--- config.mk ---
export PLATFORM = asap7
export DESIGN_NAME = char_text_buffer
export DESIGN_NICKNAME = d
export VERILOG_FILES = /design/src/rtl/char_text_buffer_pkg.sv /design/src/rtl/char_text_buffer_font_rom.sv /design/src/rtl/char_text_buffer.sv
export SDC_FILE = /design/constraint.sdc
export NUM_CORES = 2
export LEC_CHECK = 0
export BUFFER_PORTS_ARGS = -buffer_cell BUFx2_ASAP7_75t_R
export CAP_MARGIN = 15
export CORE_MARGIN = 1
export CORE_UTILIZATION = 50
export CORNER = TC
export CTS_BUF_LIST = BUFx2_ASAP7_75t_R BUFx4_ASAP7_75t_R BUFx8_ASAP7_75t_R
export CTS_CLUSTER_SIZE = 20
export DETAILED_ROUTE_END_ITERATION = 10
export GPL_TIMING_DRIVEN = 1
export PLACE_DENSITY = 0.72
export SLEW_MARGIN = 20
export SYNTH_ARGS = -nofsm -noshare
export SYNTH_HDL_FRONTEND = slang
export SYNTH_SLANG_ARGS = --single-unit
--- constraint.sdc ---
# times in ps, capacitances in fF
create_clock -name clk -period 445 [get_ports clk]
set_input_delay 44.5 -clock clk [delete_from_list [all_inputs] [get_ports clk]]
set_output_delay 44.5 -clock clk [all_outputs]
set_load 1 [all_outputs]
--- src/rtl/char_text_buffer_pkg.sv ---
// Shared types and message constants for the character text buffer.
// Messages are stored index 0 = first character; unused slots hold spaces.
package char_text_buffer_pkg;

  typedef enum logic [1:0] {CLEAR, WRITE, IDLE, SHOWN} text_state_t;
  typedef enum logic [1:0] {SEL_NONE, SEL_P1, SEL_P2, SEL_DRAW} sel_t;

  localparam logic [6:0] CHAR_SPACE = 7'h20;

  typedef struct packed {
    logic [15:0][6:0] text;
    logic [4:0]       len;
  } msg_t;

  localparam msg_t MSG_NONE = '{text: {16{CHAR_SPACE}}, len: 5'd0};

  // "PLAYER 1 WINS"
  localparam msg_t MSG_P1 = '{
    text: {{3{CHAR_SPACE}}, 7'h53, 7'h4E, 7'h49, 7'h57, CHAR_SPACE, 7'h31,
           CHAR_SPACE, 7'h52, 7'h45, 7'h59, 7'h41, 7'h4C, 7'h50},
    len: 5'd13};

  // "PLAYER 2 WINS"
  localparam msg_t MSG_P2 = '{
    text: {{3{CHAR_SPACE}}, 7'h53, 7'h4E, 7'h49, 7'h57, CHAR_SPACE, 7'h32,
           CHAR_SPACE, 7'h52, 7'h45, 7'h59, 7'h41, 7'h4C, 7'h50},
    len: 5'd13};

  // "DRAW"
  localparam msg_t MSG_DRAW = '{
    text: {{12{CHAR_SPACE}}, 7'h57, 7'h41, 7'h52, 7'h44},
    len: 5'd4};

  function automatic sel_t sel_decode(input logic p1, input logic p2);
    case ({p1, p2})
      2'b10:   return SEL_P1;
      2'b01:   return SEL_P2;
      2'b11:   return SEL_DRAW;
      default: return SEL_NONE;
    endcase
  endfunction

  function automatic msg_t msg_lookup(input sel_t sel);
    case (sel)
      SEL_P1:   return MSG_P1;
      SEL_P2:   return MSG_P2;
      SEL_DRAW: return MSG_DRAW;
      default:  return MSG_NONE;
    endcase
  endfunction

endpackage

--- src/rtl/char_text_buffer_font_rom.sv ---
// 2048 x 8 synchronous glyph ROM addressed by {code, line}; read stage 2.
// Glyphs are 8x8 drawn on lines 4..11; control codes, space and DEL are blank.
module font_rom (
  input  logic        clk,
  input  logic        rst_n,
  input  logic [10:0] addr,
  output logic [7:0]  data
);

  function automatic logic [63:0] glyph(input logic [6:0] c);
    logic [63:0] g;
    g = 64'hFF8181818181FF00;
    case (c)
      7'h31: g = 64'h1838181818187E00;
      7'h32: g = 64'h3C66060C30607E00;
      7'h41: g = 64'h183C66667E666600;
      7'h44: g = 64'h786C6666666C7800;
      7'h45: g = 64'h7E60607C60607E00;
      7'h49: g = 64'h3C18181818183C00;
      7'h4C: g = 64'h6060606060607E00;
      7'h4E: g = 64'h66767E7E6E666600;
      7'h50: g = 64'h7C66667C60606000;
      7'h52: g = 64'h7C66667C786C6600;
      7'h53: g = 64'h3C66603C06663C00;
      7'h57: g = 64'h6363636B7F776300;
      7'h59: g = 64'h6666663C18181800;
      default: if (c <= 7'h20 || c == 7'h7F) g = 64'h0;
    endcase
    return g;
  endfunction

  logic [6:0]  code;
  logic [3:0]  line;
  logic [63:0] bits;
  logic [2:0]  row;
  logic [5:0]  lsb;
  logic [7:0]  row_data;

  assign code     = addr[10:4];
  assign line     = addr[3:0];
  assign bits     = glyph(code);
  assign row      = 3'(line - 4'd4);
  assign lsb      = {3'd7 - row, 3'b000};
  assign row_data = (line >= 4'd4 && line <= 4'd11) ? bits[lsb +: 8] : 8'h00;

  always_ff @(posedge clk) begin
    if (!rst_n) data <= 8'h00;
    else        data <= row_data;
  end

endmodule

--- src/rtl/char_text_buffer.sv ---
// 16x16 character grid with 2-cycle glyph read path and an end-of-game
// message sequencer.  state | meaning: CLEAR fill grid with spaces,
// WRITE place message, IDLE no message, SHOWN message on screen.
module char_text_buffer
  import char_text_buffer_pkg::*;
#(
  parameter int MSG_ROW = 7,
  parameter int MSG_COL = 2
) (
  input  logic       clk,
  input  logic       rst_n,
  input  logic       endgame,
  input  logic       endgame2,
  input  logic [7:0] char_xy,
  input  logic [3:0] char_line,
  output logic [7:0] char_pixel,
  output logic       busy,
  output logic       msg_shown
);

  text_state_t state, state_next;
  sel_t        sel, sel_latched;
  msg_t        msg;
  logic [7:0]  cnt, cnt_next;
  logic        last_write;
  logic        we, busy_next, shown_next;
  logic [7:0]  waddr;
  logic [6:0]  wdata;
  logic [6:0]  grid [256];
  logic [6:0]  code;
  logic [3:0]  line;

  assign sel        = sel_decode(endgame, endgame2);
  assign msg        = msg_lookup(sel_latched);
  assign last_write = (cnt == ({3'b000, msg.len} - 8'd1));

  always_ff @(posedge clk) begin
    if (!rst_n) begin
      state       <= CLEAR;
      cnt         <= '0;
      sel_latched <= SEL_NONE;
      busy        <= 1'b0;
      msg_shown   <= 1'b0;
    end else begin
      state     <= state_next;
      cnt       <= cnt_next;
      busy      <= busy_next;
      msg_shown <= shown_next;
      if (state == CLEAR && cnt == 8'hFF) sel_latched <= sel;
    end
  end

  always_comb begin
    state_next = state;
    cnt_next   = cnt;
    case (state)
      CLEAR: begin
        cnt_next = cnt + 8'd1;
        if (cnt == 8'hFF) state_next = (sel != SEL_NONE) ? WRITE : IDLE;
      end
      WRITE: begin
        if (last_write) begin
          state_next = SHOWN;
          cnt_next   = '0;
        end else begin
          cnt_next = cnt + 8'd1;
        end
      end
      IDLE:    if (sel != SEL_NONE) state_next = CLEAR;
      SHOWN:   if (sel != sel_latched) state_next = CLEAR;
      default: state_next = CLEAR;
    endcase
  end

  // Column wraps in 4 bits so long messages fold back to the row start.
  always_comb begin
    we         = 1'b0;
    waddr      = cnt;
    wdata      = CHAR_SPACE;
    busy_next  = (state == CLEAR) || (state == WRITE);
    shown_next = (state == SHOWN);
    case (state)
      CLEAR: we = 1'b1;
      WRITE: begin
        we    = 1'b1;
        waddr = {4'(MSG_COL) + cnt[3:0], 4'(MSG_ROW)};
        wdata = msg.text[cnt[3:0]];
      end
      default: ;
    endcase
  end

  always_ff @(posedge clk) begin
    if (rst_n && we) grid[waddr] <= wdata;
  end

  always_ff @(posedge clk) begin
    if (!rst_n) begin
      code <= '0;
      line <= '0;
    end else begin
      code <= grid[char_xy];
      line <= char_line;
    end
  end

  font_rom u_font_rom (
    .clk   (clk),
    .rst_n (rst_n),
    .addr  ({code, line}),
    .data  (char_pixel)
  );

endmodule

# After elaboration in Yosys (flattened, before gate mapping)
# Memory sizes are Yosys's and may differ from the RTL's. A register that Yosys moved wholly into a read port is not among the register bits.
# Index checks and enable logic that the tools add are counted.
# totals
regBits	26
ram_bits	1792
inputBits	16
output_inout_bits	10
memories	1
# op_classes
addsub	5
magnitude_cmp	4
eq_ne	30
n_shift	1
n_mux	19
n_reduce_logical	12
# memory_table
memory	words	width	read_ports	rd_ports_with_merged_regs	wr	line_no	text
grid	256	7	1	1	1	char_text_buffer.sv:29	logic [6:0] grid [256];
# op_table
op	count
$pmux W64 S13	1
$pmux W96 S3	1
$eq A7 B7 Y1 const B	12
$mux W64	1
$shiftx A64 B7 Y8	1
$bmux W7 S4	1
$mux W8	2
$pmux W8 S2	1
$eq A7 B6 Y1 const B	2
$mux W7	2
$eq A2 B2 Y1 const B	6
$mux W2	5
$add A8 B1 Y8 const B	1
$eq A8 B8 Y1	1
$eq A8 B8 Y1 const B	1
$pmux W2 S4	1
$le A7 B6 Y1 const B	1
$eq A2 B1 Y1 const B	3
$pmux W2 S3	1
$sub A5 B1 Y6 const B	1
$lt A4 B5 Y1 const B	1
$add A2 B4 Y4 const A	1
$ge A4 B3 Y1 const B	1
$le A4 B4 Y1 const B	1
14 further kinds	22

# Logic depth before layout (Yosys ltp)
# logic_depth
depth_word	6
mapped_depth	12
mapped_depth_nobuf	8

# Cells and area by module
# Synthesis repeated with hierarchy kept, for this count alone.
# hier_totals
cells_unflattened	8009
hier_area_um2	1089.257
# modules_own_cells
module	n_inst	cells_per_inst	area_each_um2	seq_area_each_um2
char_text_buffer	1	7807	1067.518	529.837
font_rom	1	202	21.739	2.333

# Worst setup path before layout
# No wires, ideal clock.
# synth_path
kind	reg-to-reg
from	reg code[6], read port of grid
to	reg u_font_rom.data[3]
setup_ps	6.8
arrival_ps	351.6
required_ps	438.2
slack_ps	86.6
path_stages_with_launch	10
cell_sequence	DFFHQNx1 -> INVx1 -> AND3x1 -> BUFx2 -> AND4x1 -> OR3x1 -> NOR2x1 -> OR5x1 -> OA211x2 -> OA211x2
# synth_between
elab_chain_len	5
elab_cells_between_ends	19
cone_classes	order compare (1); eq/ne (14); shift (1); mux (2); reduce/logical (1)
# synth_rtl
item	line_no	text
start, declared	char_text_buffer.sv:30	logic [6:0] code;
$le A7 B6 Y1 / $eq A7 B7 Y1 (equally long branches)	char_text_buffer_font_rom.sv:27	default: if (c <= 7'h20 || c == 7'h7F) g = 64'h0;
$logic_or A1 B1 Y1	char_text_buffer_font_rom.sv:27	
$mux W64	char_text_buffer_font_rom.sv:27	
$pmux W64 S13 *	char_text_buffer_font_rom.sv:13	case (c)
$shiftx A64 B7 Y8 *	char_text_buffer_font_rom.sv:44	assign row_data = (line >= 4'd4 && line <= 4'd11) ? bits[lsb +: 8] : 8'h00;
end signal, assigned	char_text_buffer_font_rom.sv:48	else data <= row_data;
end, declared	char_text_buffer_font_rom.sv:7	output logic [7:0] data
# Every way passes the cells marked *; elsewhere a longest branch is shown, timed or not.
# A chain may end at the register's enable or synchronous reset.

# Worst setup path in the final report
# layout_path
from	reg cnt[1]
to	mem grid[78][5]
# layout_between
elab_chain_len	3
elab_cells_between_ends	5
cone_classes	add/sub (1); mux (4)
# layout_rtl
item	line_no	text
start, declared	char_text_buffer.sv:24	logic [7:0] cnt, cnt_next;
start signal, assigned	char_text_buffer.sv:46	cnt <= cnt_next;
$bmux W7 S4	char_text_buffer.sv:87	wdata = msg.text[cnt[3:0]];
$mux W7 (implied by the code)	char_text_buffer.sv:87	
$mux W7	char_text_buffer.sv:82	case (state)
end, declared	char_text_buffer.sv:29	
# Several ways; a longest one is shown, not always the timed one. The select of a mux whose other input is x is not followed.

==> flow_metrics.tcl <==
set metrics [dict create \
    cts_setup_buffers 0 \
    seq_area_frac_synth 0.492 \
    vdd_drop_max_v 0.00286 \
    synthCells 7996 \
    m3WireLength_mm 11.9 \
    worst_clock_skew_ps 10.5 \
    synth-adder-area-share 0.000121 \
    drv_slew 0 \
    clock_latency_ps 117 \
    status "completed" \
    ios 26 \
    routed_via_density 8.19 \
    finalSetupTns_ps 0 \
    synth_seq_cells 1825 \
    clock-sinks 1825 \
    std_cell_rows 171 \
    wl_m2_mm 9.38 \
    crit_path_start_kind "register" \
    grt_pass1_vias 60200 \
    synthSimpleGateAreaFrac 0.278 \
    grt_pass1_wl_mm 36.3 \
    grt_start_max_net_pins 94 \
    cpPeakStageDelay_ps 74 \
    cts_buffers 204 \
    synth_nets 8012 \
    antenna_cells 0 \
    min_path_type "primary input to register" \
    chipWidth_um 48.5 \
    r2r-end "grid[78][5]" \
    reg2reg_slack_ps 22 \
    dp_hpwl_mm 16.6 \
    synth_comb_area_leader "simple AND/OR/NAND/NOR gates" \
    post-route-period-util 0.950 \
    rsz0062_at_grt "false" \
    gp_congestion 0.601 \
    wl_per_cell_um 2.98 \
    setup_violations 0 \
    dieHeight_um 48.5 \
    synth_ff_type "DFFHQNx1" \
    fmax_ghz 2.36 \
    maxCapViolations 0 \
    netlist_area_mm2 0.00108 \
    yosys-top-cells-area "DFFHQNx1 (49%), NOR2x1 (12%), OA211x2 (7.1%)" \
    core-area_mm2 0.00214 \
    required_ps 546 \
    drc 0 \
    yosysMostFrequentCell "DFFHQNx1" \
    start_util 0.505 \
    reg2reg_depth 9 \
    critical_path_class "register to register" \
    vias 68800 \
    hold_violations 0 \
    clk_path_buf_depth 3 \
    yosysUniqueCellTypes 41 \
    ctsResizeCount 0 \
    area_growth_pct 4.43 \
    cts_max_level 4 \
    p_per_area_mw_per_mm2 8460 \
    synth-xor-area-share 0.00148 \
    fin_hold_ws_ps 20.5 \
    synth_area_per_cell_um2 0.135 \
    antenna_left 0 \
    slew_headroom 0.155 \
    firstDrtPassIters 4 \
    synth_compound_area_frac 0.153 \
    io_buffers 25 \
    final_cell_count_no_fill 8401 \
    p_total_mw 9.55 \
    worstMarginPinSlew_ps 270 \
    cpMaxStageDelayCell "DFFHQNx1" \
    critPathMostFrequentCell "AOI21x1" \
    drive_above_1_share 0.273 \
    path_max_fanout 10 \
    clk_pin_slew_ps 17 \
    synth_area_leader_cell "DFFHQNx1" \
    dieArea_mm2 0.00235 \
    hp-start "endgame2" \
    async_flop_share 0 \
    yosys_warnings 1 \
    crit_arrival_ps 524 \
    crit_start "cnt[1]" \
    nets 7827 \
    period_needed_ps 423 \
    r2r_start "cnt[1]" \
    synthTopCellsByCount "DFFHQNx1 (1825), NOR2x1 (1526), INVx1 (671)" \
    power.leakage_nw 1030 \
    drt_wl_total_mm 25.0 \
    overflow 0 \
    crit_path_end_kind "register" \
    post-route-util 0.527 \
    wl_m4_mm 3.13 \
    cts_tree "done" \
    dr.first_iter.drc_count 1944 \
    clockRootBuffer "BUFx8" \
    track_usage 0.123 \
    cp_cell_sequence "INVx1, AO21x1, AOI21x1, AOI21x1, NOR2x1, BUFx6f, BUFx3, AND3x1, OR2x2" \
    synth_top_area_share 0.492 \
    placed_cells 8000 \
    crit_end "grid[78][5]" \
]
## routing by layer
| layer | vias to the layer above | GRT usage | part of all wire |
|---|---|---|---|
| M4 | 484 | 0.0360 | 0.13 |
| M2 | 38200 | 0.298 | 0.38 |
| M6 | 0 | 0 | 0.00040 |
| M1 | 25700 | - | - |
| M5 | 10 | 0.0214 | 0.023 |
| M3 | 4398 | 0.246 | 0.48 |
| M7 | - | 0 | 0 |
## kinds of logic after synthesis
kind of cell	Yosys count
AO/OA/AOI/OAI	1383
XOR/XNOR	10
adder cells (fa/ha/maj)	1
buffers and inverters	1376
flip-flops	1825
AND/OR/NAND/NOR	3401
## flip-flops by register name, indices dropped and copies added, names as in the netlist
name             flops
grid              1792
cnt                  8
u_font_rom.data      8
code                 7
line                 4
sel_latched          2
state                2
busy                 1
msg_shown            1
## how the worst min path moves through the flow
stage                   end  slack (ps)  cells past startpoint
5_1_grt            state[1]           9                      6
3_3_place_gp   grid[103][6]          51                      1
6_report           state[1]          20                      6
3_5_place_dp   grid[103][6]          52                      1
4_1_cts            state[1]           3                      6
2_1_floorplan  grid[103][6]          50                      1
## where the power goes
group          switching [mW]  internal (mW)
Sequential             0.0373           4.93
Combinational           0.365          0.304
Clock                    1.73           2.18
## cell usage in the layout (no fill, tap or decap), drive strengths merged, types with 3 or more instances in the layout
cell / Yosys / layout
NOR2: 1527 / 1527
OA22: 3 / 3
AND3: 323 / 323
OAI21: 82 / 82
XOR2: 7 / 7
XNOR2: 3 / 3
AO33: 38 / 38
AO221: 25 / 25
OA211: 655 / 655
CKINVDC: 0 / 5
AO21: 258 / 258
AO32: 29 / 29
DFFHQN: 1825 / 1825
OR2: 461 / 461
OR4: 119 / 119
AOI21: 34 / 34
OA21: 61 / 61
OA33: 49 / 49
AO222: 5 / 5
NAND2: 654 / 654
AND2: 200 / 200
BUF: 702 / 641
OR3: 82 / 82
AND4: 17 / 17
AOI211: 137 / 137
AND5: 8 / 8
OR5: 7 / 7
INV: 674 / 707
## layout make-up
cell class	count	area, µm²
inverter	674	29.8
sequential	1825	532
clock buffer	330	51.1
tap	428	12.5
fill	10000	1010
timing repair buffer	311	33.1
multi-input combinational	4795	467
clock inverter	38	4.07
## what timing repair did
item / CTS / global route
hold buffers: 33 / 0
setup endpoints to repair: 0 / 0
endpoints found under the hold margin: 22 / 0
## critical path, delay by kind of cell (launching register included)
family,cells,cell delay [ps]
AOI/OAI and AO/OA,3,69
buffers and inverters,3,105
DFF,1,74
and+or+nand+nor,3,146
## metrics by stage
step,setup slack [ps],area (µm²)
after floorplan,86.6,1080
after global placement,-3.45,1070
after detailed placement,-2.49,1070
after CTS,31.2,1130
after global routing,12.2,1130
final,22.0,1130
Note: power is estimated with default switching activity, not from simulation.
